<file path="config.mk">
export PLATFORM = asap7
export DESIGN_NAME = adc_fifo_drain_arbiter
export DESIGN_NICKNAME = d
export VERILOG_FILES = /design/src/rtl/adc_fifo_drain_arbiter_pkg.sv /design/src/rtl/adc_fifo_drain_arbiter_picker.sv /design/src/rtl/adc_fifo_drain_arbiter.sv
export SDC_FILE = /design/constraint.sdc
export NUM_CORES = 1
export LEC_CHECK = 0
export BUFFER_PORTS_ARGS = -buffer_cell BUFx2_ASAP7_75t_R
export CAP_MARGIN = 10
export CORE_MARGIN = 1.2
export CORE_UTILIZATION = 48
export CORNER = TC
export CTS_CLUSTER_DIAMETER = 8
export DETAILED_ROUTE_END_ITERATION = 7
export PLACE_DENSITY = 0.82
export SYNTH_ARGS = -nofsm -noshare
export SYNTH_HDL_FRONTEND = slang
export SYNTH_HIERARCHICAL = 1
export SYNTH_MINIMUM_KEEP_SIZE = 0
export SYNTH_SLANG_ARGS = --single-unit
</file>
<file path="constraint.sdc">
# times in ps, capacitances in fF
create_clock -name clk -period 260 [get_ports clk]
set_input_delay 26 -clock clk [delete_from_list [all_inputs] [get_ports clk]]
set_output_delay 26 -clock clk [all_outputs]
set_load 1 [all_outputs]
</file>
<file path="src/rtl/adc_fifo_drain_arbiter_pkg.sv">
// Shared types and helpers for the ADC FIFO drain arbiter.
// Holds the FSM state type, header tag default and round-robin search.
package adc_pkg;

    typedef enum logic [2:0] {
        IDLE,
        HDR,
        RD,
        LAT,
        DATA
    } state_t;

    localparam logic [3:0] HDR_TAG_DEF = 4'hA;

    // Returns {found, index}: first set request above ptr, wrapping mod n.
    function automatic logic [4:0] rr_pick(
        input logic [15:0] req,
        input logic [3:0]  ptr,
        input int          n
    );
        logic [4:0] r;
        int         idx;
        r = '0;
        for (int i = 1; i <= 16; i++) begin
            idx = (int'(ptr) + i) % n;
            if (i <= n && !r[4] && req[idx[3:0]]) begin
                r = {1'b1, idx[3:0]};
            end
        end
        return r;
    endfunction

endpackage

</file>
<file path="src/rtl/adc_fifo_drain_arbiter_picker.sv">
// Combinational round-robin priority search over up to 16 requesters.
// The search starts at ptr+1 so the last served channel goes last.
module rr_priority_picker
    import adc_pkg::*;
#(
    parameter int NUM_CH = 4
) (
    input  logic [NUM_CH-1:0] req,
    input  logic [3:0]        ptr,
    output logic [3:0]        idx,
    output logic              found
);

    logic [15:0] req_w;
    logic [4:0]  pick;

    // Widen the request vector to the helper's fixed 16-bit form
    always_comb begin
        req_w             = '0;
        req_w[NUM_CH-1:0] = req;
    end

    assign pick  = rr_pick(req_w, ptr, NUM_CH);
    assign found = pick[4];
    assign idx   = pick[3:0];

endmodule

</file>
<file path="src/rtl/adc_fifo_drain_arbiter.sv">
// Round-robin drain of per-channel byte FIFOs into one packet stream.
// Each packet is a {tag, channel} header followed by 1..BURST_LEN bytes.
module adc_fifo_drain_arbiter
    import adc_pkg::*;
#(
    parameter int         NUM_CH    = 4,
    parameter int         BURST_LEN = 16,
    parameter logic [3:0] HDR_TAG   = HDR_TAG_DEF
) (
    input  logic                  clk,
    input  logic                  rst,
    input  logic                  enable,
    input  logic [NUM_CH-1:0]     fifo_not_empty,
    output logic [NUM_CH-1:0]     fifo_rd_en,
    input  logic [NUM_CH*8-1:0]   fifo_dout,
    output logic [7:0]            m_data,
    output logic                  m_valid,
    input  logic                  m_ready,
    output logic                  m_last,
    output logic                  busy,
    output logic [3:0]            grant_ch
);

    state_t            state;
    logic [3:0]        rr_ptr;
    logic [7:0]        count;
    logic [3:0]        pick_idx;
    logic              pick_found;
    logic [NUM_CH-1:0] sel;
    logic [7:0]        cur_dout;
    logic              cur_ne;
    logic              last_now;

    rr_priority_picker #(
        .NUM_CH(NUM_CH)
    ) u_pick (
        .req  (fifo_not_empty),
        .ptr  (rr_ptr),
        .idx  (pick_idx),
        .found(pick_found)
    );

    // Decode the granted channel into a strobe and select its FIFO side
    always_comb begin
        sel      = '0;
        cur_dout = '0;
        cur_ne   = 1'b0;
        for (int i = 0; i < NUM_CH; i++) begin
            if (grant_ch == 4'(i)) begin
                sel[i]   = 1'b1;
                cur_dout = fifo_dout[8*i +: 8];
                cur_ne   = fifo_not_empty[i];
            end
        end
    end

    // Post-read flag: FIFO ran dry or the burst limit is reached
    assign last_now = (9'(count) + 9'd1 == 9'(BURST_LEN)) || !cur_ne;
    assign busy     = (state != IDLE);

    // Packet FSM: header, then read/latency/data per byte
    always_ff @(posedge clk or posedge rst) begin
        if (rst) begin
            state      <= IDLE;
            rr_ptr     <= 4'(NUM_CH - 1);
            count      <= '0;
            grant_ch   <= '0;
            fifo_rd_en <= '0;
            m_data     <= '0;
            m_valid    <= 1'b0;
            m_last     <= 1'b0;
        end else begin
            unique case (state)
                IDLE: begin
                    if (enable && pick_found) begin
                        grant_ch <= pick_idx;
                        count    <= '0;
                        m_data   <= {HDR_TAG, pick_idx};
                        m_valid  <= 1'b1;
                        m_last   <= 1'b0;
                        state    <= HDR;
                    end
                end
                HDR: begin
                    if (m_ready) begin
                        m_valid    <= 1'b0;
                        fifo_rd_en <= sel;
                        state      <= RD;
                    end
                end
                RD: begin
                    fifo_rd_en <= '0;
                    state      <= LAT;
                end
                LAT: begin
                    m_data  <= cur_dout;
                    m_last  <= last_now;
                    m_valid <= 1'b1;
                    state   <= DATA;
                end
                DATA: begin
                    if (m_ready) begin
                        count   <= count + 8'd1;
                        m_valid <= 1'b0;
                        m_last  <= 1'b0;
                        if (m_last) begin
                            rr_ptr <= grant_ch;
                            state  <= IDLE;
                        end else begin
                            fifo_rd_en <= sel;
                            state      <= RD;
                        end
                    end
                end
                default: state <= IDLE;
            endcase
        end
    end

endmodule

</file>
==> results by group, run 1 <==
Worst setup path
  – R2R Setup Slk: 13 ps
  – Worst setup SP type: flip-flop
  – Crit path to: m_data[5]$_DFFE_PP0P_
  – Levels on crit path: 5
  – Required @ worst endpoint: approximately 300 ps
  – Worst setup EP type: flip-flop
  – CP peak stage delay: 82 ps
  – Worst r2r src: grant_ch[0]$_DFFE_PP0P_
  – Crit path buf inv count: 1
  – Delay-heaviest family, CP: flip-flops
  – R2R cell count: 5
  – Worst r2r dst: m_data[5]$_DFFE_PP0P_
  – Crit path from: grant_ch[0]$_DFFE_PP0P_
  – Crit-path slowest cell: DFFASRHQNx1
  – Crit path DAT: 282 ps
  – Setup CP Type: flip-flop to flip-flop
  – Critical-path cell list: INVx4, AND4x1, AO22x1, OR3x1, OA21x2
  – Crit Path Max Fanout: 9

Pwr
  – Net Sw Frac: 39.95%
  – Pwr dens: 19600 nW/µm²
  – P_leak: between 20 and 30 nW
  – Clock power share: a little under an eighth
  – Seq pwr share: 30.5%
  – VDD IR max: 4.589 mV
  – Logic pwr share: 57.6%
  – Pwr Total: 0.7538 mW
  – Switching power: approximately 0.3 mW
  – Cell-internal power: 0.4526 mW

Final layout
  – Fraction of layout cells with a size suffix above 1: 37.39%
  – Fin area: 38.46 µm²
  – Nets: 376
  – Filler cell count: 333
  – Final core occ: about two thirds
  – N_diodes: 0
  – Register area: about 12 µm²
  – Leading cell type in the layout, fill and taps excluded: BUFx2
  – Area of the multi-input gates: 14.89 µm²
  – Fin cells: 393
  – Most frequent cells in the layout: BUFx2 (68), INVx1 (38), AO21x1 (32)
  – Area grow syn2layout: 29.44%

Clocking
  – CTS Hold Bufs: 3
  – Reg clk slew, reported paths: approximately 30 ps
  – Max H-tree Level: 2
  – CTS Sinks: 31
  – Clock latency on the worst-skew pair: 51 ps
  – Clock buffer depth: 2
  – Postcts setup bufs: 0
  – CTS Buf Count: 5
  – # resized after CTS: 0
  – Clock root buffer: BUFx2
  – CTS tree: done

Hold path
  – Hold WC Path Type: input port to flip-flop

GRT
  – First-pass GRT wire length: 1085 µm
  – M2 Use GR: 16.69%
  – GRT Total Usage: 7.795%
  – GRT busiest layer: M2
  – M4 Use GR: under 10%
  – Vias in the first global route: 2369
  – Largest net degree at the start of global routing: 26
  – Remaining global-route overflow: 0
  – M3 Use GR: 15.08%

Floorplanning
  – IO Pins: 59
  – DIE WIDTH: 10.27 µm
  – Die height: 10.27 µm
  – Die area: about 110 µm²
  – Initial Utilization: 50.55%
  – Placeable core region: 58.79 µm²
  – Cell row count: 28

STA
  – Clk_skew: ~4.7 ps
  – Fin worst setup slack: roughly 13 ps
  – RSZ-0062 raised after global routing: false
  – Slew HR: 75.35%
  – Final Max Tran Viols: 0
  – Crit share post-route: ~95%
  – Worst hold margin: 3.124 ps
  – Final hold violations: 0
  – Setup TNS: 0 ps
  – Worst Tran Pin Value: 78.87 ps
  – Fin crit period: 247.3 ps
  – Final setup fails: 0
  – Fmax: 4043 MHz

Logic synthesis
  – Syn avg cell area: approximately 0.13 µm²
  – Mapped Area: 29.71 µm²
  – Post-Syn Instances: about 230
  – Ys Warns: 33

Detailed routing
  – Avg WL per Cell: 1.697 µm
  – Final wirelength: between 600 and 700 µm
  – DRT antenna net count: 0
  – DR pass1 iterations: 3
  – DRT iter0 DRCs: 60
  – Post-route DRC: 0
  – Post-DR vias/cell: 6.433
  – Vias: 2528

Placement
  – DP Worst Slack: 9.623 ps
  – Dpl hpwl: 542.8 µm
  – Placed cell areas: 37.53 µm²
  – PortBufs: 58
  – Placed cell count: between 300 and 400
  – GP Congestion: 0.5418

Status
  – Status: complete, no violations

Run
  – Max cap viols: 0
==> how the worst min path moves through the flow <==
stage	cells past startpoint	end	slack (ps)	from
after global placement	2	grant_ch[1]$_DFFE_PP0P_	41	rst
after detailed placement	2	grant_ch[1]$_DFFE_PP0P_	42	rst
final	3	state[2]$_DFFE_PP0P_	3	m_ready
after global routing	3	state[2]$_DFFE_PP0P_	1	m_ready
after floorplan	1	state[2]$_DFFE_PP0P_	22	m_ready
after CTS	3	state[2]$_DFFE_PP0P_	2	m_ready
==> state kept, by name, indices dropped and copies added, names as in the netlist <==
signal,cells
state,3
rr_ptr,2
m_valid,1
grant_ch,4
m_last,1
fifo_rd_en,4
count,8
m_data,8
==> routing by layer <==
| layer | up-vias | wire [µm] |
|---|---|---|
| M7 | - | 0 |
| M6 | 0 | 0 |
| M5 | 0 | 49 |
| M4 | 41 | 66 |
| M3 | 185 | 311 |
| M2 | 1324 | 240 |
| M1 | 978 | - |
==> layout make-up <==
type	count	share of cell area (%)
inverters	40	4.701
well taps	56	4.246
flip-flops and latches	31	30.55
tie cells	33	3.753
clock buffers	8	1.857
repair buffers	80	16.19
multi-input cells	145	38.70
==> power by group through the flow <==
stage / registers [mW] / clock network, mW / logic, mW
6_report: 0.230 / 0.0899 / 0.434
2_1_floorplan: 0.215 / 0 / 0.351
5_1_grt: 0.233 / 0.0956 / 0.457
4_1_cts: 0.229 / 0.0910 / 0.435
3_3_place_gp: 0.233 / 0 / 0.430
3_5_place_dp: 0.233 / 0 / 0.433
==> worst min-delay path: stages <==
cell and delay (ps):
BUFx2 13, BUFx2 22, OAI21x1 10
Power figures use the tool's default switching activity.
==> run 2: changes to the inputs <==
--- a/config.mk
+++ b/config.mk
@@ -8,11 +8,11 @@
 export BUFFER_PORTS_ARGS = -buffer_cell BUFx2_ASAP7_75t_R
 export CAP_MARGIN = 10
 export CORE_MARGIN = 1.2
-export CORE_UTILIZATION = 48
+export CORE_UTILIZATION = 35
 export CORNER = TC
 export CTS_CLUSTER_DIAMETER = 8
 export DETAILED_ROUTE_END_ITERATION = 7
-export PLACE_DENSITY = 0.82
+export PLACE_DENSITY = 0.66
 export SYNTH_ARGS = -nofsm -noshare
 export SYNTH_HDL_FRONTEND = slang
 export SYNTH_HIERARCHICAL = 1
==> results by group, run 2 (synthesis gave the netlist of run 1 again) <==
Clocking
  – CTS Sinks: 31 (unchanged)
  – Clock root buffer: BUFx2
  – Clock latency on the worst-skew pair: 50 ps (about the same)
  – Reg clk slew, reported paths: 30 ps (about the same)
  – # resized after CTS: 0 (unchanged)
  – Clock buffer depth: 2 (unchanged)
  – Max H-tree Level: 2 (unchanged)
  – CTS Buf Count: 5 (unchanged)
  – CTS tree: done

GRT
  – First-pass GRT wire length: 1117 µm (+2.9%)
  – Remaining global-route overflow: 0 (unchanged)
  – Vias in the first global route: 2416 (+2.0%)
  – Largest net degree at the start of global routing: 32 (+23%)
  – GRT Total Usage: 6.408% (-1.4 points)

Pwr
  – Switching power: 0.3022 mW (+0.35%)
  – Net Sw Frac: 39.54% (-0.41 points)
  – Seq pwr share: 30.1% (-0.4 points)
  – VDD IR max: 3.935 mV (-14%)
  – P_leak: 28.73 nW (about the same)
  – Logic pwr share: 57.4% (-0.2 points)
  – Pwr dens: 19740 nW/µm² (+0.70%)
  – Pwr Total: 0.7642 mW (+1.4%)
  – Cell-internal power: 0.4620 mW (+2.1%)
  – Clock power share: 12.5% (+0.6 points)

STA
  – RSZ-0062 raised after global routing: false
  – Worst Tran Pin Value: 100.8 ps (+21.90 ps)
  – Final setup fails: 0 (unchanged)
  – Final hold violations: 0 (unchanged)
  – Worst hold margin: 3.237 ps (+0.1129 ps)
  – Slew HR: 68.51% (-6.8 points)
  – Fin worst setup slack: 14.46 ps (+1.772 ps)
  – Setup TNS: 0 ps (unchanged)
  – Crit share post-route: 94.44% (-0.68 points)
  – Fmax: 4073 MHz (+0.72%)
  – Final Max Tran Viols: 0 (unchanged)
  – Clk_skew: 4.571 ps (-0.09658 ps)
  – Fin crit period: 245.5 ps (-1.772 ps)

Floorplanning
  – Initial Utilization: 36.54% (-14 points)
  – Cell row count: 33 (+18%)
  – IO Pins: 59 (unchanged)
  – Die area: 134.9 µm² (+28%)
  – Die height: 11.61 µm (+13%)
  – Placeable core region: 81.31 µm² (+38%)
  – DIE WIDTH: 11.61 µm (+13%)

Worst setup path
  – R2R Setup Slk: 14 ps (+2 ps)
  – Worst setup SP type: flip-flop
  – Crit Path Max Fanout: 8 (-1)
  – Setup CP Type: flip-flop to flip-flop
  – Required @ worst endpoint: 292 ps (-3 ps)
  – Worst setup EP type: flip-flop
  – Crit path DAT: 277 ps (-5 ps)

Final layout
  – Biggest regs: count (8), m_data (8)
  – Leading cell type in the layout, fill and taps excluded: BUFx2
  – Nets: 375 (-0.27%)
  – Most frequent cells in the layout: BUFx2 (64), INVx1 (38), AO21x1 (32)
  – N_diodes: 0 (unchanged)
  – Fraction of layout cells with a size suffix above 1: 37.01% (-0.37 points)
  – Area grow syn2layout: 30.32%

Detailed routing
  – DRT iter0 DRCs: 53 (-12%)
  – Wire length on M4: 53 µm (-20%)
  – Avg WL per Cell: 1.736 µm (+2.3%)
  – DRT antenna net count: 0 (unchanged)
  – Final wirelength: 696 µm (+4.3%)
  – Vias: 2576 (+1.9%)
  – Post-route DRC: 0 (unchanged)
  – M3 routed WL: 316 µm (+1.6%)
  – Post-DR vias/cell: 6.424 (-0.13%)
  – DR pass1 iterations: 3 (unchanged)
  – WL M2: 270 µm (+13%)
  – Highest routed metal layer: M5

Run
  – Max cap viols: 0 (unchanged)

Status
  – Status: complete, no violations

Hold path
  – Hold WC Path Type: input port to flip-flop

Placement
  – PortBufs: 58 (unchanged)
  – DP Worst Slack: 13.61 ps (+3.992 ps)
  – GP Congestion: 0.5534 (+2.1%)
  – Dpl hpwl: 557.2 µm (+2.7%)
==> run 2: changes by cell type in the layout (fill, tap and decap cells not counted) <==
cell   previous run  this run
BUFx2            68        64
BUFx3            17        18
BUFx8             0         1
==> run 2: through the flow <==
| step | area (µm²) | cells | util (%) |
|---|---|---|---|
| 4_1_cts | 38.72 | 401 | 47.62 |
| 6_report | 38.72 | 401 | 47.62 |
| 3_5_place_dp | 37.91 | 393 | 46.62 |
| 3_3_place_gp | 37.91 | 393 | 46.62 |
| 5_1_grt | 38.72 | 401 | 47.62 |
| 2_1_floorplan | 31.07 | 263 | - |
==> run 2: final cells by class <==
| class | count | area, µm² |
|---|---|---|
| Clock buffer | 7 | 0.7436 |
| Fill cell | 454 | 42.59 |
| Inverter | 40 | 1.808 |
| Multi-Input combinational cell | 145 | 14.89 |
| Sequential cell | 31 | 11.75 |
| Tap cell | 66 | 1.925 |
| Tie cell | 33 | 1.443 |
| Timing Repair Buffer | 79 | 6.167 |
==> run 2: power groups by stage <==
| stage | combinational (mW) | clock [mW] | sequential [mW] |
|---|---|---|---|
| floorplan | 0.351 | 0 | 0.215 |
| global placement | 0.436 | 0 | 0.232 |
| detailed placement | 0.440 | 0 | 0.234 |
| CTS | 0.441 | 0.0972 | 0.230 |
| global route | 0.464 | 0.102 | 0.233 |
| finish | 0.439 | 0.0952 | 0.230 |
==> run 2: worst paths after layout <==
| path | startpoint | end | depth (start not counted) |
|---|---|---|---|
| min in group asynchronous | rst | count[5]$_DFFE_PP0P_ | 3 |
| min | m_ready | state[2]$_DFFE_PP0P_ | 3 |
| max in group asynchronous | rst | rr_ptr[1]$_DFFE_PP1P_ | 3 |
| max | state[1]$_DFFE_PP0P_ | count[5]$_DFFE_PP0P_ | 5 |
| max reg2reg | state[1]$_DFFE_PP0P_ | count[5]$_DFFE_PP0P_ | 5 |
| min reg2reg | count[7]$_DFFE_PP0P_ | count[7]$_DFFE_PP0P_ | 1 |
==> run 2: critical path, cell delays in order (launching register included) <==
cell and delay, ps:
DFFASRHQNx1 77, NAND2x1 16, OR3x1 50, BUFx6f 31
OR4x1 41, OAI21x1 10
==> run 2: what timing repair did <==
action / 4_1_cts / 5_1_grt
hold buffers: 1 / 0
setup buffers: 0 / 0
setup endpoints to repair: 0 / 0
hold endpoints to repair: 1 / 0
==> run 2: layer usage <==
metal | track usage [%] | vias up
M1 | - | 975
M2 | 14.55 | 1392
M3 | 12.04 | 164
M4 | 1.412 | 45
M5 | 3.490 | 0
M6 | 0 | 0
M7 | 0 | -
